The PDK used here is ASAP7 with modified .lib files: the timing, capacitance and power values were changed, while the .lef, .gds and wire RC files are unchanged. All results below are for the modified .lib, and differ from what the original PDK gives.

### src/rtl/alu_pkg.sv
// Shared ALU types and helpers: op codes, flag bit positions, msb select, parity.
// Latency: n/a (types and pure functions only).
// Backpressure: n/a.
package alu_pkg;

    // ALU op codes; the rotate/shift group ROL..SHRA must stay contiguous.
    typedef enum logic [4:0] {
        ALUOP_ADD  = 5'd0,
        ALUOP_ADC  = 5'd1,
        ALUOP_SUB  = 5'd2,
        ALUOP_SBB  = 5'd3,
        ALUOP_AND  = 5'd4,
        ALUOP_OR   = 5'd5,
        ALUOP_XOR  = 5'd6,
        ALUOP_NOT  = 5'd7,
        ALUOP_NEG  = 5'd8,
        ALUOP_INC  = 5'd9,
        ALUOP_DEC  = 5'd10,
        ALUOP_ROL  = 5'd11,
        ALUOP_ROR  = 5'd12,
        ALUOP_ROLC = 5'd13,
        ALUOP_RORC = 5'd14,
        ALUOP_SHL  = 5'd15,
        ALUOP_SHR  = 5'd16,
        ALUOP_SHRA = 5'd17,
        ALUOP_CMP  = 5'd18,
        ALUOP_TEST = 5'd19,
        ALUOP_PASS = 5'd20
    } alu_op_e;

    // Bit positions inside the 6-bit flags word.
    typedef enum logic [2:0] {
        FLAG_AC = 3'd0,
        FLAG_CY = 3'd1,
        FLAG_V  = 3'd2,
        FLAG_P  = 3'd3,
        FLAG_S  = 3'd4,
        FLAG_Z  = 3'd5
    } alu_flag_e;

    // Same layout as alu_flag_e, msb first.
    typedef struct packed {
        logic z;
        logic s;
        logic p;
        logic v;
        logic cy;
        logic ac;
    } alu_flags_t;

    // Index of the operand msb: 7 for byte, 15 for word.
    function automatic logic [3:0] msb_of(input logic size);
        return size ? 4'd15 : 4'd7;
    endfunction

    // 1 when the byte holds an even number of ones.
    function automatic logic parity8(input logic [7:0] b);
        return ~^b;
    endfunction

    // Ops this sequencer iterates; everything else is passed through with an error.
    function automatic logic is_seq_op(input logic [4:0] op);
        return (op >= ALUOP_ROL) && (op <= ALUOP_SHRA);
    endfunction

    // Shifts (not rotates) refresh Z, S and P.
    function automatic logic is_shift_op(input alu_op_e op);
        return (op == ALUOP_SHL) || (op == ALUOP_SHR) || (op == ALUOP_SHRA);
    endfunction

endpackage

### src/rtl/alu_shift_sequencer_if.sv
// Request/response bundle between the execute stage and the shift sequencer.
// Latency: n/a (wires only).
// Backpressure: request side uses req_valid/req_ready; response is a bare strobe.
interface alu_shift_sequencer_if;
    logic        req_valid;
    logic        req_ready;
    logic [4:0]  req_op;
    logic        req_size;
    logic [15:0] req_a;
    logic [7:0]  req_count;
    logic [5:0]  req_flags;
    logic        abort;
    logic        busy;
    logic        rsp_valid;
    logic [15:0] rsp_r;
    logic [5:0]  rsp_flags;
    logic        rsp_err;

    // Execute-stage side.
    modport master (
        output req_valid, req_op, req_size, req_a, req_count, req_flags, abort,
        input  req_ready, busy, rsp_valid, rsp_r, rsp_flags, rsp_err
    );

    // Sequencer side.
    modport slave (
        input  req_valid, req_op, req_size, req_a, req_count, req_flags, abort,
        output req_ready, busy, rsp_valid, rsp_r, rsp_flags, rsp_err
    );
endinterface

### src/rtl/shift_step.sv
// One-bit rotate/shift step on a byte or word working register, with carry and overflow.
// Latency: combinational.
// Backpressure: none.
module shift_step
    import alu_pkg::*;
(
    input  alu_op_e     op,
    input  logic        size,
    input  logic [15:0] w,
    input  logic        cy,
    output logic [15:0] w_next,
    output logic        cy_next,
    output logic        v_next
);

    logic [3:0] m;
    assign m = msb_of(size);

    // Move one bit left or right; byte ops leave bits 15:8 untouched.
    always_comb begin
        logic lsb_in;
        logic msb_in;
        logic [15:0] left;
        w_next  = w;
        cy_next = cy;
        v_next  = 1'b0;
        lsb_in  = 1'b0;
        msb_in  = 1'b0;
        left    = '0;
        unique case (op)
            ALUOP_ROL, ALUOP_ROLC, ALUOP_SHL: begin
                lsb_in  = (op == ALUOP_ROL)  ? w[m] :
                          (op == ALUOP_ROLC) ? cy   : 1'b0;
                left    = {w[14:0], lsb_in};
                w_next  = size ? left : {w[15:8], left[7:0]};
                cy_next = w[m];
                v_next  = w_next[m] ^ cy_next;
            end
            ALUOP_ROR, ALUOP_RORC, ALUOP_SHR, ALUOP_SHRA: begin
                msb_in  = (op == ALUOP_ROR)  ? w[0] :
                          (op == ALUOP_RORC) ? cy   :
                          (op == ALUOP_SHRA) ? w[m] : 1'b0;
                w_next  = size ? {msb_in, w[15:1]} : {w[15:8], msb_in, w[7:1]};
                cy_next = w[0];
                if (op == ALUOP_SHR)
                    v_next = w[m];
                else if (op == ALUOP_SHRA)
                    v_next = 1'b0;
                else
                    v_next = w_next[m] ^ w_next[m - 4'd1];
            end
            default: begin
                w_next  = w;
                cy_next = cy;
                v_next  = 1'b0;
            end
        endcase
    end

endmodule

### src/rtl/alu_shift_sequencer.sv
// Multi-cycle rotate/shift sequencer: one bit per clock, result and flags on a one-cycle strobe.
// Latency: rsp_valid n cycles after accept (next cycle when n=0 or op unsupported).
// Backpressure: req_ready only in IDLE; no response backpressure, abort drops the operation.
module alu_shift_sequencer
    import alu_pkg::*;
#(
    parameter int CNT_W = 5
) (
    input  logic                 clk,
    input  logic                 reset_n,
    alu_shift_sequencer_if.slave bus
);

    typedef enum logic [1:0] {
        ST_IDLE = 2'd0,
        ST_RUN  = 2'd1,
        ST_DONE = 2'd2
    } state_e;

    state_e      state_q, state_d;
    alu_op_e     op_q;
    logic        size_q;
    logic [15:0] w_q;
    logic        cy_q;
    logic        v_q;
    logic [CNT_W-1:0] n_q;
    alu_flags_t  flags_q;
    logic        err_q;
    logic        stepped_q;

    logic        accept;
    logic        step;
    logic [CNT_W-1:0] req_n;
    logic [15:0] w_next;
    logic        cy_next;
    logic        v_next;
    logic        unused_cnt_hi;

    assign req_n         = bus.req_count[CNT_W-1:0];
    assign unused_cnt_hi = ^bus.req_count[7:CNT_W];

    shift_step u_step (
        .op      (op_q),
        .size    (size_q),
        .w       (w_q),
        .cy      (cy_q),
        .w_next  (w_next),
        .cy_next (cy_next),
        .v_next  (v_next)
    );

    // State register.
    always_ff @(posedge clk or negedge reset_n) begin
        if (!reset_n)
            state_q <= ST_IDLE;
        else
            state_q <= state_d;
    end

    // Next state; abort beats a new request in IDLE and kills RUN/DONE.
    always_comb begin
        state_d = state_q;
        accept  = 1'b0;
        step    = 1'b0;
        unique case (state_q)
            ST_IDLE: begin
                if (bus.req_valid && !bus.abort) begin
                    accept  = 1'b1;
                    state_d = (req_n == '0 || !is_seq_op(bus.req_op)) ? ST_DONE : ST_RUN;
                end
            end
            ST_RUN: begin
                if (bus.abort) begin
                    state_d = ST_IDLE;
                end else begin
                    step = 1'b1;
                    if (n_q == CNT_W'(1))
                        state_d = ST_DONE;
                end
            end
            ST_DONE: state_d = ST_IDLE;
            default: state_d = ST_IDLE;
        endcase
    end

    // Operand capture on accept, then one working-register update per RUN cycle.
    always_ff @(posedge clk or negedge reset_n) begin
        if (!reset_n) begin
            op_q      <= ALUOP_ADD;
            size_q    <= 1'b0;
            w_q       <= '0;
            cy_q      <= 1'b0;
            v_q       <= 1'b0;
            n_q       <= '0;
            flags_q   <= '0;
            err_q     <= 1'b0;
            stepped_q <= 1'b0;
        end else if (accept) begin
            op_q      <= alu_op_e'(bus.req_op);
            size_q    <= bus.req_size;
            w_q       <= bus.req_a;
            cy_q      <= bus.req_flags[FLAG_CY];
            v_q       <= bus.req_flags[FLAG_V];
            n_q       <= req_n;
            flags_q   <= alu_flags_t'(bus.req_flags);
            err_q     <= !is_seq_op(bus.req_op);
            stepped_q <= 1'b0;
        end else if (step) begin
            w_q       <= w_next;
            cy_q      <= cy_next;
            v_q       <= v_next;
            n_q       <= n_q - CNT_W'(1);
            stepped_q <= 1'b1;
        end
    end

    // Flag assembly: untouched on passthrough, CY/V after any step, Z/S/P only for shifts.
    always_comb begin
        alu_flags_t f;
        logic [3:0] m;
        f = flags_q;
        m = msb_of(size_q);
        if (stepped_q) begin
            f.cy = cy_q;
            f.v  = v_q;
            if (is_shift_op(op_q)) begin
                f.z = size_q ? (w_q == 16'h0000) : (w_q[7:0] == 8'h00);
                f.s = w_q[m];
                f.p = parity8(w_q[7:0]);
            end
        end
        bus.rsp_flags = f;
    end

    assign bus.req_ready = (state_q == ST_IDLE);
    assign bus.busy      = (state_q != ST_IDLE);
    assign bus.rsp_valid = (state_q == ST_DONE) && !bus.abort;
    assign bus.rsp_r     = w_q;
    assign bus.rsp_err   = err_q;

endmodule

### src/flat_wrapper.sv
// flat-port wrapper written by rule: the top's interface ports become plain ports
module alu_shift_sequencer_flat import alu_pkg::*;
#(
    parameter int CNT_W = 5
)
  (clk, reset_n, bus_req_valid, bus_req_op, bus_req_size, bus_req_a, bus_req_count, bus_req_flags, bus_abort, bus_req_ready, bus_busy, bus_rsp_valid, bus_rsp_r, bus_rsp_flags, bus_rsp_err);
  alu_shift_sequencer_if bus_i ();
  input  logic clk;
  input  logic reset_n;
  input wire logic [$bits(bus_i.req_valid)-1:0] bus_req_valid;
  input wire logic [$bits(bus_i.req_op)-1:0] bus_req_op;
  input wire logic [$bits(bus_i.req_size)-1:0] bus_req_size;
  input wire logic [$bits(bus_i.req_a)-1:0] bus_req_a;
  input wire logic [$bits(bus_i.req_count)-1:0] bus_req_count;
  input wire logic [$bits(bus_i.req_flags)-1:0] bus_req_flags;
  input wire logic [$bits(bus_i.abort)-1:0] bus_abort;
  output wire logic [$bits(bus_i.req_ready)-1:0] bus_req_ready;
  output wire logic [$bits(bus_i.busy)-1:0] bus_busy;
  output wire logic [$bits(bus_i.rsp_valid)-1:0] bus_rsp_valid;
  output wire logic [$bits(bus_i.rsp_r)-1:0] bus_rsp_r;
  output wire logic [$bits(bus_i.rsp_flags)-1:0] bus_rsp_flags;
  output wire logic [$bits(bus_i.rsp_err)-1:0] bus_rsp_err;
  assign bus_i.req_valid = bus_req_valid;
  assign bus_i.req_op = bus_req_op;
  assign bus_i.req_size = bus_req_size;
  assign bus_i.req_a = bus_req_a;
  assign bus_i.req_count = bus_req_count;
  assign bus_i.req_flags = bus_req_flags;
  assign bus_i.abort = bus_abort;
  assign bus_req_ready = bus_i.req_ready;
  assign bus_busy = bus_i.busy;
  assign bus_rsp_valid = bus_i.rsp_valid;
  assign bus_rsp_r = bus_i.rsp_r;
  assign bus_rsp_flags = bus_i.rsp_flags;
  assign bus_rsp_err = bus_i.rsp_err;
  alu_shift_sequencer #(.CNT_W(CNT_W)) u_core (.clk(clk), .reset_n(reset_n), .bus(bus_i));
endmodule
### config.mk
export PLATFORM = asap7
export DESIGN_NAME = alu_shift_sequencer_flat
export DESIGN_NICKNAME = d
export VERILOG_FILES = /design/src/rtl/alu_pkg.sv /design/src/rtl/alu_shift_sequencer_if.sv /design/src/rtl/shift_step.sv /design/src/rtl/alu_shift_sequencer.sv /design/src/flat_wrapper.sv
export SDC_FILE = /design/constraint.sdc
export NUM_CORES = 1
export LEC_CHECK = 0
export ABC_CLOCK_PERIOD_IN_PS = 300
export BUFFER_PORTS_ARGS = -buffer_cell BUFx2_ASAP7_75t_R
export CORE_UTILIZATION = 40
export CORNER = TC
export CTS_CLUSTER_SIZE = 30
export DETAILED_ROUTE_END_ITERATION = 8
export PLACE_DENSITY = 0.59
export REMOVE_ABC_BUFFERS = 1
export SLEW_MARGIN = 30
export SYNTH_ARGS = -nofsm -noshare
export SYNTH_HDL_FRONTEND = slang
export SYNTH_SLANG_ARGS = --single-unit
export TC_NLDM_LIB_FILES = /design/modified/asap7sc7p5t_AO_RVT_TT_nldm_211120.lib /design/modified/asap7sc7p5t_INVBUF_RVT_TT_nldm_220122.lib /design/modified/asap7sc7p5t_OA_RVT_TT_nldm_211120.lib /design/modified/asap7sc7p5t_SIMPLE_RVT_TT_nldm_211120.lib /design/modified/asap7sc7p5t_SEQ_RVT_TT_nldm_220123.lib
### constraint.sdc
# times in ps, capacitances in fF
create_clock -name clk -period 300 [get_ports clk]
set_clock_uncertainty 20 [all_clocks]
set_input_delay 30 -clock clk [delete_from_list [all_inputs] [get_ports clk]]
set_output_delay 30 -clock clk [all_outputs]
set_load 0.5 [all_outputs]
### asap7_excerpts/config.mk
# Excerpt of asap7/config.mk
# The design's config.mk overrides what is set with ?=.
export DONT_USE_CELLS          = *x1p*_ASAP7* *xp*_ASAP7*
export DONT_USE_CELLS          += SDF* ICG*
export MIN_ROUTING_LAYER       ?= M2
export MIN_CLK_ROUTING_LAYER   ?= M4
export MAX_ROUTING_LAYER       ?= M7
### asap7_excerpts/tech.lef
# Excerpt of asap7/lef/asap7_tech_1x_201209.lef
LAYER M2
  TYPE ROUTING ;
  DIRECTION HORIZONTAL ;
  WIDTH 0.018 ;
  PITCH 0.045 0.036 ;
END M2
LAYER M3
  TYPE ROUTING ;
  DIRECTION VERTICAL ;
  PITCH 0.036 ;
  WIDTH 0.018 ;
END M3
LAYER M4
  TYPE ROUTING ;
  DIRECTION HORIZONTAL ;
  PITCH 0.048 ;
  WIDTH 0.024 ;
END M4
LAYER M5
  TYPE ROUTING ;
  DIRECTION VERTICAL ;
  PITCH 0.048 ;
  WIDTH 0.024 ;
END M5
LAYER M6
  TYPE ROUTING ;
  DIRECTION HORIZONTAL ;
  PITCH 0.064 ;
  WIDTH 0.032 ;
END M6
LAYER M7
  TYPE ROUTING ;
  DIRECTION VERTICAL ;
  PITCH 0.064 ;
  WIDTH 0.032 ;
  TYPE ROUTING ;
  DIRECTION VERTICAL ;
END M7
# Excerpt of asap7/lef/asap7sc7p5t_28_R_1x_220121a.lef
SITE asap7sc7p5t
  CLASS CORE ;
  SIZE 0.054 BY 0.270 ;
END asap7sc7p5t
### asap7_excerpts/setRC.tcl
# Excerpt of asap7/setRC.tcl
# Resistance in kohm and capacitance in fF, per um of wire. Final timing uses extracted values instead.
set_layer_rc -layer M2 -resistance 4.62311E-02 -capacitance 1.84542E-01
set_layer_rc -layer M3 -resistance 3.63251E-02 -capacitance 1.53955E-01
set_layer_rc -layer M4 -resistance 2.03083E-02 -capacitance 1.89434E-01
set_layer_rc -layer M5 -resistance 1.93005E-02 -capacitance 1.71593E-01
set_layer_rc -layer M6 -resistance 1.18619E-02 -capacitance 1.76146E-01
set_layer_rc -layer M7 -resistance 1.25311E-02 -capacitance 1.47030E-01
set_wire_rc -signal -resistance 3.23151E-02 -capacitance 1.73323E-01
set_wire_rc -clock -resistance 5.13971E-02 -capacitance 1.44549E-01
### asap7_excerpts/modified/cells.lib
/* modified .lib (not the original values) */
/* An excerpt, not the whole library; the values are the modified ones that the flow read. Cells:
   for some kinds of gate, the type with the most total area after synthesis of run 1. Some cells of
   the worst setup path after synthesis of run 1 are included. Some of that path's arcs have their
   delay table, with only the index points near the path's slews and loads. Of an arc's conditions,
   only those that set its delay on the path are kept. Further tables are examples, with their first
   few index points only. Units and nominal conditions, the same in each file, are given once. Other
   cells, attributes and tables are omitted. */
/* /design/modified/asap7sc7p5t_AO_RVT_TT_nldm_211120.lib (modified) */
library (asap7sc7p5t_AO_RVT_TT_nldm_211120) {
  delay_model : table_lookup;
  capacitive_load_unit (1,ff);
  leakage_power_unit : "1pW";
  time_unit : "1ps";
  voltage_unit : "1V";
  nom_voltage : 0.7;
  lu_table_template (delay_template_7x7_x1) {
    variable_1 : input_net_transition;
    variable_2 : total_output_net_capacitance;
  }
  power_lut_template (power_template_7x7_x1) {
    variable_1 : input_transition_time;
    variable_2 : total_output_net_capacitance;
  }
  cell (AO21x1_ASAP7_75t_R) {
    area : 0.08748;
    leakage_power () {
      value : 88.5731;
    }
    pin (Y) {
      direction : output;
      function : "(A1 * A2) + (B)";
      timing () {
        related_pin : "A1";
        timing_sense : positive_unate;
        timing_type : combinational;
        cell_rise (delay_template_7x7_x1) {
          index_1 ("5, 10");
          index_2 ("0.72, 1.44, 2.88");
          values ( \
            "8.91911, 10.6697, 13.8507", \
            "9.51175, 11.2615, 14.4396" \
          );
        }
      }
      internal_power () {
        related_pin : "B";
        when : "(!A1 * !A2)";
        rise_power (power_template_7x7_x1) {
          index_1 ("5, 10, 20");
          index_2 ("0.72, 1.44, 2.88");
          values ( \
            "0.0646861, 0.0672806, 0.0694048", \
            "0.0620237, 0.0644717, 0.0666739", \
            "0.059415, 0.0614782, 0.0642573" \
          );
        }
      }
    }
    pin (A1) {
      direction : input;
      capacitance : 0.472621;
    }
    pin (A2) {
      direction : input;
      capacitance : 0.484517;
    }
    pin (B) {
      direction : input;
      capacitance : 0.485126;
    }
  }
}
/* /design/modified/asap7sc7p5t_INVBUF_RVT_TT_nldm_220122.lib (modified) */
library (asap7sc7p5t_INVBUF_RVT_TT_nldm_211120) {
  lu_table_template (delay_template_7x7_x1) {
    variable_1 : input_net_transition;
    variable_2 : total_output_net_capacitance;
  }
  cell (BUFx2_ASAP7_75t_R) {
    area : 0.0729;
    leakage_power () {
      value : 111.869;
    }
    pin (Y) {
      direction : output;
      function : "A";
      timing () {
        related_pin : "A";
        timing_sense : positive_unate;
        timing_type : combinational;
        cell_rise (delay_template_7x7_x1) {
          index_1 ("5, 10");
          index_2 ("1.44, 2.88, 5.76");
          values ( \
            "14.911, 17.8304, 23.0911", \
            "16.4762, 19.3343, 24.6914" \
          );
        }
      }
    }
    pin (A) {
      direction : input;
      capacitance : 0.448794;
    }
  }
  cell (INVx1_ASAP7_75t_R) {
    area : 0.04374;
    leakage_power () {
      value : 34.2764;
    }
    pin (Y) {
      direction : output;
      function : "!A";
      timing () {
        related_pin : "A";
        timing_sense : negative_unate;
        timing_type : combinational;
        cell_rise (delay_template_7x7_x1) {
          index_1 ("5, 10, 20");
          index_2 ("0.72, 1.44, 2.88");
          values ( \
            "4.07522, 5.80634, 9.18954", \
            "5.13262, 6.85338, 10.2146", \
            "6.83999, 9.00847, 12.4871" \
          );
        }
      }
    }
    pin (A) {
      direction : input;
      capacitance : 0.557935;
    }
  }
}
/* /design/modified/asap7sc7p5t_OA_RVT_TT_nldm_211120.lib (modified) */
library (asap7sc7p5t_OA_RVT_TT_nldm_211120) {
  lu_table_template (delay_template_7x7_x1) {
    variable_1 : input_net_transition;
    variable_2 : total_output_net_capacitance;
  }
  cell (OA211x2_ASAP7_75t_R) {
    area : 0.11664;
    leakage_power () {
      value : 123.588;
    }
    pin (Y) {
      direction : output;
      function : "(A1 * B * C) + (A2 * B * C)";
    }
    pin (A1) {
      direction : input;
      capacitance : 0.449045;
    }
    pin (A2) {
      direction : input;
      capacitance : 0.475555;
    }
    pin (B) {
      direction : input;
      capacitance : 0.362307;
    }
    pin (C) {
      direction : input;
      capacitance : 0.372098;
    }
  }
  cell (OA21x2_ASAP7_75t_R) {
    area : 0.10206;
    pin (Y) {
      direction : output;
      function : "(A1 * B) + (A2 * B)";
      timing () {
        related_pin : "A2";
        timing_sense : positive_unate;
        timing_type : combinational;
        cell_fall (delay_template_7x7_x1) {
          index_1 ("5, 10, 20");
          index_2 ("1.44, 2.88");
          values ( \
            "12.5873, 14.4175", \
            "13.3098, 15.146", \
            "14.9796, 16.8151" \
          );
        }
      }
    }
    pin (A1) {
      direction : input;
      capacitance : 0.510309;
    }
    pin (A2) {
      direction : input;
      capacitance : 0.5381;
    }
    pin (B) {
      direction : input;
      capacitance : 0.526842;
    }
  }
}
/* /design/modified/asap7sc7p5t_SIMPLE_RVT_TT_nldm_211120.lib (modified) */
library (asap7sc7p5t_SIMPLE_RVT_TT_nldm_211120) {
  lu_table_template (delay_template_7x7_x1) {
    variable_1 : input_net_transition;
    variable_2 : total_output_net_capacitance;
  }
  power_lut_template (power_template_7x7_x1) {
    variable_1 : input_transition_time;
    variable_2 : total_output_net_capacitance;
  }
  cell (AND2x2_ASAP7_75t_R) {
    area : 0.08748;
    leakage_power () {
      value : 82.3823;
    }
    pin (Y) {
      direction : output;
      function : "(A * B)";
      timing () {
        related_pin : "A";
        timing_sense : positive_unate;
        timing_type : combinational;
        cell_rise (delay_template_7x7_x1) {
          index_1 ("5, 10, 20");
          index_2 ("1.44, 2.88, 5.76");
          values ( \
            "11.9692, 14.1763, 18.0109", \
            "12.7153, 14.9157, 18.7651", \
            "14.1372, 16.3339, 20.1735" \
          );
        }
      }
    }
    pin (A) {
      direction : input;
      capacitance : 0.526825;
    }
    pin (B) {
      direction : input;
      capacitance : 0.573691;
    }
  }
  cell (NAND2x1_ASAP7_75t_R) {
    area : 0.08748;
    leakage_power () {
      value : 40.1436;
    }
    pin (Y) {
      direction : output;
      function : "(!A) + (!B)";
      timing () {
        related_pin : "A";
        timing_sense : negative_unate;
        timing_type : combinational;
        cell_rise (delay_template_7x7_x1) {
          index_1 ("5, 10");
          index_2 ("0.72, 1.44, 2.88");
          values ( \
            "5.18855, 6.67065, 9.5614", \
            "6.04625, 7.577, 10.4581" \
          );
        }
      }
    }
    pin (A) {
      direction : input;
      capacitance : 1.11891;
    }
    pin (B) {
      direction : input;
      capacitance : 1.11907;
    }
  }
  cell (NOR2x1_ASAP7_75t_R) {
    area : 0.08748;
    leakage_power () {
      value : 36.1076;
    }
    pin (Y) {
      direction : output;
      function : "(!A * !B)";
      timing () {
        related_pin : "A";
        timing_sense : negative_unate;
        timing_type : combinational;
        cell_rise (delay_template_7x7_x1) {
          index_1 ("5, 10");
          index_2 ("0.72, 1.44, 2.88");
          values ( \
            "5.22283, 6.80169, 9.91205", \
            "6.06898, 7.66029, 10.7868" \
          );
        }
      }
    }
    pin (A) {
      direction : input;
      capacitance : 0.951292;
    }
    pin (B) {
      direction : input;
      capacitance : 0.966321;
    }
  }
  cell (OR3x1_ASAP7_75t_R) {
    area : 0.08748;
    leakage_power () {
      value : 40.5025;
    }
    pin (Y) {
      direction : output;
      function : "(A) + (B) + (C)";
      timing () {
        related_pin : "A";
        timing_sense : positive_unate;
        timing_type : combinational;
        cell_rise (delay_template_7x7_x1) {
          index_1 ("5, 10, 20");
          index_2 ("0.72, 1.44, 2.88");
          values ( \
            "6.91844, 8.5098, 11.534", \
            "7.78981, 9.37815, 12.4071", \
            "9.28481, 10.877, 13.9093" \
          );
        }
      }
      internal_power () {
        related_pin : "C";
        rise_power (power_template_7x7_x1) {
          index_1 ("5, 10");
          index_2 ("0.72, 1.44");
          values ( \
            "0.0676189, 0.070448", \
            "0.0651258, 0.0679023" \
          );
        }
      }
    }
    pin (A) {
      direction : input;
      capacitance : 0.538273;
    }
    pin (B) {
      direction : input;
      capacitance : 0.503286;
    }
    pin (C) {
      direction : input;
      capacitance : 0.503547;
    }
  }
  cell (TIEHIx1_ASAP7_75t_R) {
    area : 0.04374;
    leakage_power () {
      value : 0.719003;
    }
    pin (H) {
      direction : output;
      function : "1";
    }
  }
  cell (XNOR2x1_ASAP7_75t_R) {
    area : 0.17496;
    pin (Y) {
      direction : output;
      function : "(A * B) + (!A * !B)";
      timing () {
        related_pin : "B";
        timing_sense : positive_unate;
        timing_type : combinational;
        when : "A";
        cell_fall (delay_template_7x7_x1) {
          index_1 ("10, 20, 40");
          index_2 ("0.72, 1.44");
          values ( \
            "16.6832, 18.7892", \
            "19.7455, 21.8549", \
            "24.7913, 26.9396" \
          );
        }
      }
    }
    pin (A) {
      direction : input;
      capacitance : 1.56515;
    }
    pin (B) {
      direction : input;
      capacitance : 1.56184;
    }
  }
  cell (XNOR2x2_ASAP7_75t_R) {
    area : 0.16038;
    leakage_power () {
      value : 198.691;
    }
    pin (Y) {
      direction : output;
      function : "(A * B) + (!A * !B)";
      timing () {
        related_pin : "A";
        timing_sense : negative_unate;
        timing_type : combinational;
        when : "!B";
        cell_fall (delay_template_7x7_x1) {
          index_1 ("5, 10, 20, 40");
          index_2 ("1.44, 2.88, 5.76");
          values ( \
            "29.3694, 32.5292, 37.6822", \
            "30.8268, 33.9858, 39.1381", \
            "33.5291, 36.6748, 41.832", \
            "37.5843, 40.7341, 45.898" \
          );
        }
      }
    }
    pin (A) {
      direction : input;
      capacitance : 1.00183;
    }
    pin (B) {
      direction : input;
      capacitance : 0.968558;
    }
  }
  cell (XOR2x2_ASAP7_75t_R) {
    area : 0.16038;
    pin (Y) {
      direction : output;
      function : "(A * !B) + (!A * B)";
      timing () {
        related_pin : "A";
        timing_sense : negative_unate;
        timing_type : combinational;
        when : "B";
        cell_rise (delay_template_7x7_x1) {
          index_1 ("20, 40, 80");
          index_2 ("1.44, 2.88");
          values ( \
            "32.2371, 35.512", \
            "36.7449, 40.0525", \
            "43.2536, 46.544" \
          );
        }
      }
    }
    pin (A) {
      direction : input;
      capacitance : 0.948462;
    }
    pin (B) {
      direction : input;
      capacitance : 1.00119;
    }
  }
}
/* /design/modified/asap7sc7p5t_SEQ_RVT_TT_nldm_220123.lib (modified) */
library (asap7sc7p5t_SEQ_RVT_TT_nldm_220123) {
  lu_table_template (delay_template_7x7) {
    variable_1 : input_net_transition;
    variable_2 : total_output_net_capacitance;
  }
  power_lut_template (passive_power_template_7x1) {
    variable_1 : input_transition_time;
  }
  cell (DFFASRHQNx1_ASAP7_75t_R) {
    area : 0.37908;
    leakage_power () {
      value : 167.362;
    }
    pin (QN) {
      direction : output;
      function : "IQN";
      timing () {
        related_pin : "CLK";
        timing_sense : non_unate;
        timing_type : rising_edge;
        cell_fall (delay_template_7x7) {
          index_1 ("5, 10, 20");
          index_2 ("1.44, 2.88, 5.76, 11.52");
          values ( \
            "56.389, 65.1996, 78.2259, 99.1922", \
            "58.0622, 66.877, 79.9033, 100.874", \
            "61.3204, 70.137, 83.1656, 104.138" \
          );
        }
      }
    }
    pin (CLK) {
      direction : input;
      capacitance : 0.453641;
      internal_power () {
        when : "(!D * !RESETN * !SETN * !QN)";
        rise_power (passive_power_template_7x1) {
          index_1 ("5, 10");
          values ( \
            "0.18958, 0.187517" \
          );
        }
      }
    }
    pin (D) {
      direction : input;
      capacitance : 0.550445;
    }
    pin (RESETN) {
      direction : input;
      capacitance : 0.724994;
    }
    pin (SETN) {
      direction : input;
      capacitance : 1.05786;
    }
    ff (IQN,IQNN) {
      clear : "!SETN";
      clocked_on : "CLK";
      next_state : "!D";
      preset : "!RESETN";
    }
  }
}
# results with the modified .lib
Use of the excerpt's cells after synthesis of run 1:

Instances and area
* DFFASRHQNx1: number 39, area of all instances 14.784 um2
* AO21x1: number 34, area of all instances 2.974 um2
* OR3x1: number 23, area of all instances 2.012 um2
* OA211x2: number 17, area of all instances 1.983 um2
* AND2x2: number 20, area of all instances 1.750 um2
* INVx1: number 37, area of all instances 1.618 um2
* NAND2x1: number 14, area of all instances 1.225 um2
* OA21x2: number 10, area of all instances 1.021 um2
* XNOR2x2: number 6, area of all instances 0.962 um2
* BUFx2: number 11, area of all instances 0.802 um2
* NOR2x1: number 8, area of all instances 0.700 um2
* XOR2x2: number 2, area of all instances 0.321 um2
* XNOR2x1: number 1, area of all instances 0.175 um2
* TIEHIx1: number 1, area of all instances 0.044 um2
* other types (29): number 85, area of all instances 11.504 um2
* total: number 308, area of all instances 41.874 um2

Slew, load and delay along the worst setup path after synthesis of run 1:

Ideal clock, no wire load.

* path type: register -> output
* launch clock arrival: 0.0 ps

Arcs
* DFFASRHQNx1: pins CLK->QN, transitions rise->fall, slew at the input 0.0 ps, output load 3.62 fF, cell delay 66.9 ps
* XOR2x2: pins A->Y, transitions fall->rise, slew at the input 41.6 ps, output load 1.47 fF, cell delay 37.1 ps
* XNOR2x2: pins A->Y, transitions rise->fall, slew at the input 11.6 ps, output load 1.56 fF, cell delay 31.5 ps
* XNOR2x1: pins B->Y, transitions fall->fall, slew at the input 10.8 ps, output load 0.54 fF, cell delay 16.4 ps
* OA21x2: pins A2->Y, transitions fall->fall, slew at the input 9.3 ps, output load 0.50 fF, cell delay 12.0 ps

* data arrival time: 163.9 ps
* required time: 250.0 ps
* path slack: 86.1 ps

# results with the modified .lib
==> flow_summary.toml, run 1 <==
[outcome]
outcome = "complete, no violations"

[detailed_routing]
dr.pass1.iters = 4
dr.first_iter.drc_count = 76
wl_um = 973
via_per_inst = 6.32
vias = 3625
drcViolationCount = 0
wl_per_cell_um = 1.70
ant_nets = 0

[pwr]
sw_frac_of_total_pct = 43.7
seqPwrFrac_pct = 32.2
p_clk_share_pct = 13.7
power-per-cell-area_mw_per_mm2 = 9340
power_switching_uw = 230
combPwrFrac_pct = 54.1
ir_worst_vdd_mv = 4.00
leakage_nw = 28.8
p_int_uw = 297

[clocking]
clock_path_buffers = 2
htreeDepth = 2
path_clk_slew_ps = 37
numCtsBuffers = 5
cts_tree = "done"
clk_latency_ps = 48
cts_num_sinks = 39
clock-root-buffer = "BUFx2"

[layout]
layout.cells.non_filler = 574
n_antenna_cell = 0
fill_cells = 603
drive_gt1_share_pct = 52.8
fin_nets = 539
area_delta_synth_final_pct = 34.8

[logic_synthesis]
synth-seq-area-share_pct = 35.3
ys_types = 43
synth-seq-cells = 39
synth_top_area_share_pct = 35.3
syn_inst = 308
synthFlopType = "DFFASRHQNx1"
syn-cell-area_um2 = 41.9
synth_top_cells_by_count = "39 x DFFASRHQNx1, 37 x INVx1, 34 x AO21x1"
ys.warnings.count = 1
synth_top_area_cell = "DFFASRHQNx1"
synth.most_common_cell = "DFFASRHQNx1"
syn_area_per_cell_um2 = 0.136
synth_area_leaders = "DFFASRHQNx1 35%, AO21x1 7.1%, OR3x1 4.8%"
synthArstFlopShare_pct = 100

[global_routing]
overflow = 0
grt_pass1_vias = 3514
grt_pass1_wl_um = 1560
grt_max_degree = 38
grt_usage_pct = 7.94

[run]
drv_cap = 0

[floorplan]
fp.dieW_um = 12.2
die_y_um = 12.2
initial_core_util_pct = 41.3
coreArea_um2 = 101
die_area_um2 = 150
ios = 66
rows = 37

[place]
pre_cts_slack_ps = 62.6
dp_cells = 463
dpl.hpwl_um = 673
portBuffers = 62
place_congestion = 0.528

[min_path]
whs_path_depth = 5
hold_class = "in2reg"

[worst_setup_path]
rr_worst_depth = 4
cp.arrival_ps = 242
crit_chain = "XOR2x2 -> XNOR2x2 -> XNOR2x1 -> OA21x2 -> BUFx3"
crit_required_ps = 250
worst_setup_path_end_kind = "output port"
cpPeakStageDelay_ps = 79
worstPathMaxFanout = 5
start_kind = "flip-flop"
critical_path_class = "reg2out"
cp_slowest_cell = "DFFASRHQNx1"

[timing]
min_period_ps = 292
finalSetupViolCount = 0
drv_slew = 0
worst_pin_slew_ps = 144
max_freq_mhz = 3420
max-slew-margin-rel_pct = 55.0
worst_slack_ps = 7.72
rsz0062_at_grt = "no"
final.setup.tns_ps = 0
hold_viol = 0
post-route-period-util_pct = 97.4
final timing paths:
check                      slack (ps)                       startpoint                                to
max reg2reg                        58    u_core.state_q[0]$_DFFE_PN0P_   u_core.bus.rsp_r[5]$_DFFE_PN0P_
min in group asynchronous           6                          reset_n     u_core.state_q[1]$_DFFE_PN0P_
max                                 8  u_core.bus.rsp_r[7]$_DFFE_PN0P_                  bus_rsp_flags[3]
min                                 3                    bus_req_a[15]  u_core.bus.rsp_r[15]$_DFFE_PN0P_
min reg2reg                        30    u_core.flags_q[1]$_DFFE_PN0P_     u_core.flags_q[1]$_DFFE_PN0P_
max in group asynchronous         182                          reset_n    u_core.bus.rsp_err$_DFFE_PN0P_
power groups by stage:
stage / clock (mW) / combinational, mW / sequential (mW)
global route: 0.0778 / 0.302 / 0.173
CTS: 0.0730 / 0.279 / 0.170
global placement: 0 / 0.257 / 0.173
finish: 0.0722 / 0.285 / 0.170
detailed placement: 0 / 0.259 / 0.173
floorplan: 0 / 0.205 / 0.166
area by class of cell:
type,instances,area [um^2],share of cell area [%]
Clock inverter,3,0.248,0.439
Sequential cell,39,14.8,26.2
Tap cell,74,2.16,3.82
Inverter,38,1.68,2.97
Timing Repair Buffer,168,12.4,22.0
Tie cell,39,1.71,3.02
Clock buffer,5,0.365,0.646
Multi-Input combinational cell,208,23.1,40.9
worst max-delay path, delay by kind of cell (launching register included):
kind,cells,cell delay [ps]
DFF,1,79
xor gates and xnor gates,3,89
buffers and inverters,1,13
AOI/OAI and AO/OA,1,12
cell families (layout without fill, tap and decap cells):
| family | count (synthesis) | count (layout) | share of synthesized area [%] |
|---|---|---|---|
| xor+xnor | 9 | 9 | 3.48 |
| other cells | 1 | 39 | 0.104 |
| flops | 39 | 39 | 35.3 |
| buf+inv | 60 | 214 | 9.40 |
| compound gates | 107 | 107 | 30.7 |
| simple gates | 92 | 92 | 21.0 |
flip-flops by register name, summed over array words and instances (netlist names), 2 cells and up:
register / count
u_core.bus.rsp_r: 16
u_core.flags_q: 5
u_core.n_q: 5
u_core.op_q: 5
u_core.state_q: 2
per-layer routing:
metal | vias to the layer above | wire length (um) | share of wire (%) | track usage, %
M7 | - | 0 | 0 | 0
M6 | 0 | 0 | 0 | 0
M5 | 0 | 29 | 3.0 | 2.13
M4 | 37 | 81 | 8.3 | 2.30
M3 | 197 | 486 | 50 | 16.7
M2 | 1962 | 376 | 39 | 17.4
M1 | 1429 | - | - | -
cell usage in the layout, fill, tap and decap left out, types with 4 or more instances in the layout:
cell,count
AO31x2,4
INVx1,37
OA31x2,7
OAI21x1,4
TIEHIx1,39
AND3x1,6
OA21x2,10
AOI21x1,4
BUFx3,6
AO21x1,34
AO21x2,7
DFFASRHQNx1,39
NAND2x1,14
OA211x2,17
BUFx2,166
AO32x1,10
NOR2x1,8
OR3x1,23
XNOR2x2,6
AND2x2,20
what timing repair did:
item | 4_1_cts | 5_1_grt
resized for setup | 0 | 1
setup endpoints to repair | 0 | 1
endpoints found under the hold margin | 78 | 10
setup buffers | 0 | 3
hold buffers | 88 | 12
metrics by stage:
stage / util [%] / hold WS [ps] / instance area [um^2] / power [mW]
6_report: 55.7 / 2.80 / 56.5 / 0.527
5_1_grt: 55.7 / 0.263 / 56.5 / 0.553
4_1_cts: 54.5 / 0.495 / 55.3 / 0.523
3_5_place_dp: 47.6 / 23.0 / 48.3 / 0.433
3_3_place_gp: 47.6 / 23.1 / 48.3 / 0.430
2_1_floorplan: - / -10.5 / 41.3 / 0.371
(Power assumes the default switching activity.)
==> inputs of run 2 (changes only) <==
--- a/config.mk
+++ b/config.mk
@@ -9,6 +9,7 @@
 export BUFFER_PORTS_ARGS = -buffer_cell BUFx2_ASAP7_75t_R
 export CORE_UTILIZATION = 40
 export CORNER = TC
+export CTS_BUF_LIST = BUFx8_ASAP7_75t_R
 export CTS_CLUSTER_SIZE = 30
 export DETAILED_ROUTE_END_ITERATION = 8
 export PLACE_DENSITY = 0.59
# results with the modified .lib
==> flow_summary.toml, run 2 (synthesis gave the netlist of run 1 again) <==
[place]
dpl.hpwl_um = 673
place_congestion = 0.528
portBuffers = 62

[floorplan]
rows = 37
die_area_um2 = 150
fp.dieW_um = 12.2
ios = 66
coreArea_um2 = 101
die_y_um = 12.2
initial_core_util_pct = 41.3

[pwr]
sw_frac_of_total_pct = 42.0
p_clk_share_pct = 19.2
power-per-cell-area_mw_per_mm2 = 10200
power_switching_uw = 228
ir_worst_vdd_mv = 4.03
leakage_nw = 26.2
seqPwrFrac_pct = 31.6
combPwrFrac_pct = 49.2
p_int_uw = 314

[detailed_routing]
drt-m2-wl_um = 370
wl_m3_um = 459
dr.first_iter.drc_count = 82
vias = 3402
wl_per_cell_um = 1.81
via_per_inst = 6.54
ant_nets = 0
drcViolationCount = 0
dr.pass1.iters = 4
wl_m4_um = 80
wl_um = 939
top_layer = "M5"

[worst_setup_path]
start_kind = "flip-flop"
crit_required_ps = 250
critical_path_class = "reg2out"
cp.arrival_ps = 232
worstPathMaxFanout = 5
worst_setup_path_end_kind = "output port"

[run]
drv_cap = 0

[layout]
final_cell_mix = "111 x BUFx2, 39 x DFFASRHQNx1, 39 x TIEHIx1, 37 x INVx1, 34 x AO21x1"
fill_cells = 609
drive_gt1_share_pct = 47.1
n_antenna_cell = 0
fin_nets = 485
area_delta_synth_final_pct = 26.5
largest_register_ffs = 16
final_util_pct = 52.2
layout_commonest_cell = "BUFx2"

[timing]
finalSetupViolCount = 0
post-route-period-util_pct = 94.1
min_period_ps = 282
final.setup.tns_ps = 0
drv_slew = 0
max_freq_mhz = 3540
hold_viol = 0
worst_pin_slew_ps = 152
rsz0062_at_grt = "no"
max-slew-margin-rel_pct = 52.4

[clocking]
clock_path_buffers = 2
clock-root-buffer = "BUFx8"
htreeDepth = 2
clk_latency_ps = 41
cts_num_sinks = 39
path_clk_slew_ps = 15
cts-resized-gates = 0
cts_tree = "done"
numCtsBuffers = 5

[global_routing]
grt_usage_pct = 7.73
grt_max_degree = 40
grt_pass1_vias = 3338
overflow = 0
grt_pass1_wl_um = 1510

[outcome]
outcome = "complete, no violations"

[min_path]
hold_class = "in2reg"
run 2: stage by stage:
step	setup WS (ps)	cell area, um^2	power [mW]	hold slack (ps)	cells
2_1_floorplan	67.3	41.3	0.371	-10.5	324
3_3_place_gp	62.8	48.3	0.430	23.1	463
3_5_place_dp	62.6	48.3	0.433	23.0	463
4_1_cts	15.4	53.0	0.544	0.989	520
5_1_grt	10.1	53.0	0.566	0.605	520
6_report	17.7	53.0	0.542	1.22	520
run 2: cell type report:
| cell class | instances | area, um^2 | share of cell area (%) |
|---|---|---|---|
| clock inverter | 3 | 0.248 | 0.468 |
| sequential | 39 | 14.8 | 27.9 |
| inverter | 38 | 1.68 | 3.17 |
| tap | 74 | 2.16 | 4.07 |
| tie | 39 | 1.71 | 3.22 |
| clock buffer | 5 | 0.875 | 1.65 |
| multi-input combinational | 208 | 23.1 | 43.6 |
| timing repair buffer | 114 | 8.41 | 15.9 |
run 2: per-layer routing:
metal / track usage (%) / up-vias
M1: - / 1321
M2: 17.4 / 1864
M3: 15.7 / 180
M4: 2.38 / 37
M5: 2.13 / 0
M6: 0 / 0
M7: 0 / -
run 2: worst max-delay path, cell delays in order, from the launching register on:
cell         delay [ps]
DFFASRHQNx1          75
XOR2x2               40
XNOR2x2              32
XNOR2x1              17
OA21x2               12
BUFx2                14
run 2: final timing paths:
kind / slack (ps) / depth (start not counted) / startpoint / end
max: 18 / 5 / u_core.bus.rsp_r[7]$_DFFE_PN0P_ / bus_rsp_flags[3]
min in group asynchronous: 6 / 2 / reset_n / u_core.bus.rsp_err$_DFFE_PN0P_
min: 1 / 4 / bus_req_count[0] / u_core.n_q[0]$_DFFE_PN0P_
max in group asynchronous: 223 / 2 / reset_n / u_core.bus.rsp_r[9]$_DFFE_PN0P_
max reg2reg: 64 / 4 / u_core.state_q[0]$_DFFE_PN0P_ / u_core.bus.rsp_r[5]$_DFFE_PN0P_
min reg2reg: 32 / 1 / u_core.flags_q[1]$_DFFE_PN0P_ / u_core.flags_q[1]$_DFFE_PN0P_
run 2: timing repair:
item,CTS,global route
setup buffers,0,0
hold buffers,49,0
endpoints found under the hold margin,68,0
run 2: power groups by stage:
stage,registers (mW),logic (mW),clock network [mW]
floorplan,0.166,0.205,0
global placement,0.173,0.257,0
detailed placement,0.173,0.259,0
CTS,0.172,0.268,0.105
global route,0.175,0.282,0.110
finish,0.171,0.267,0.104
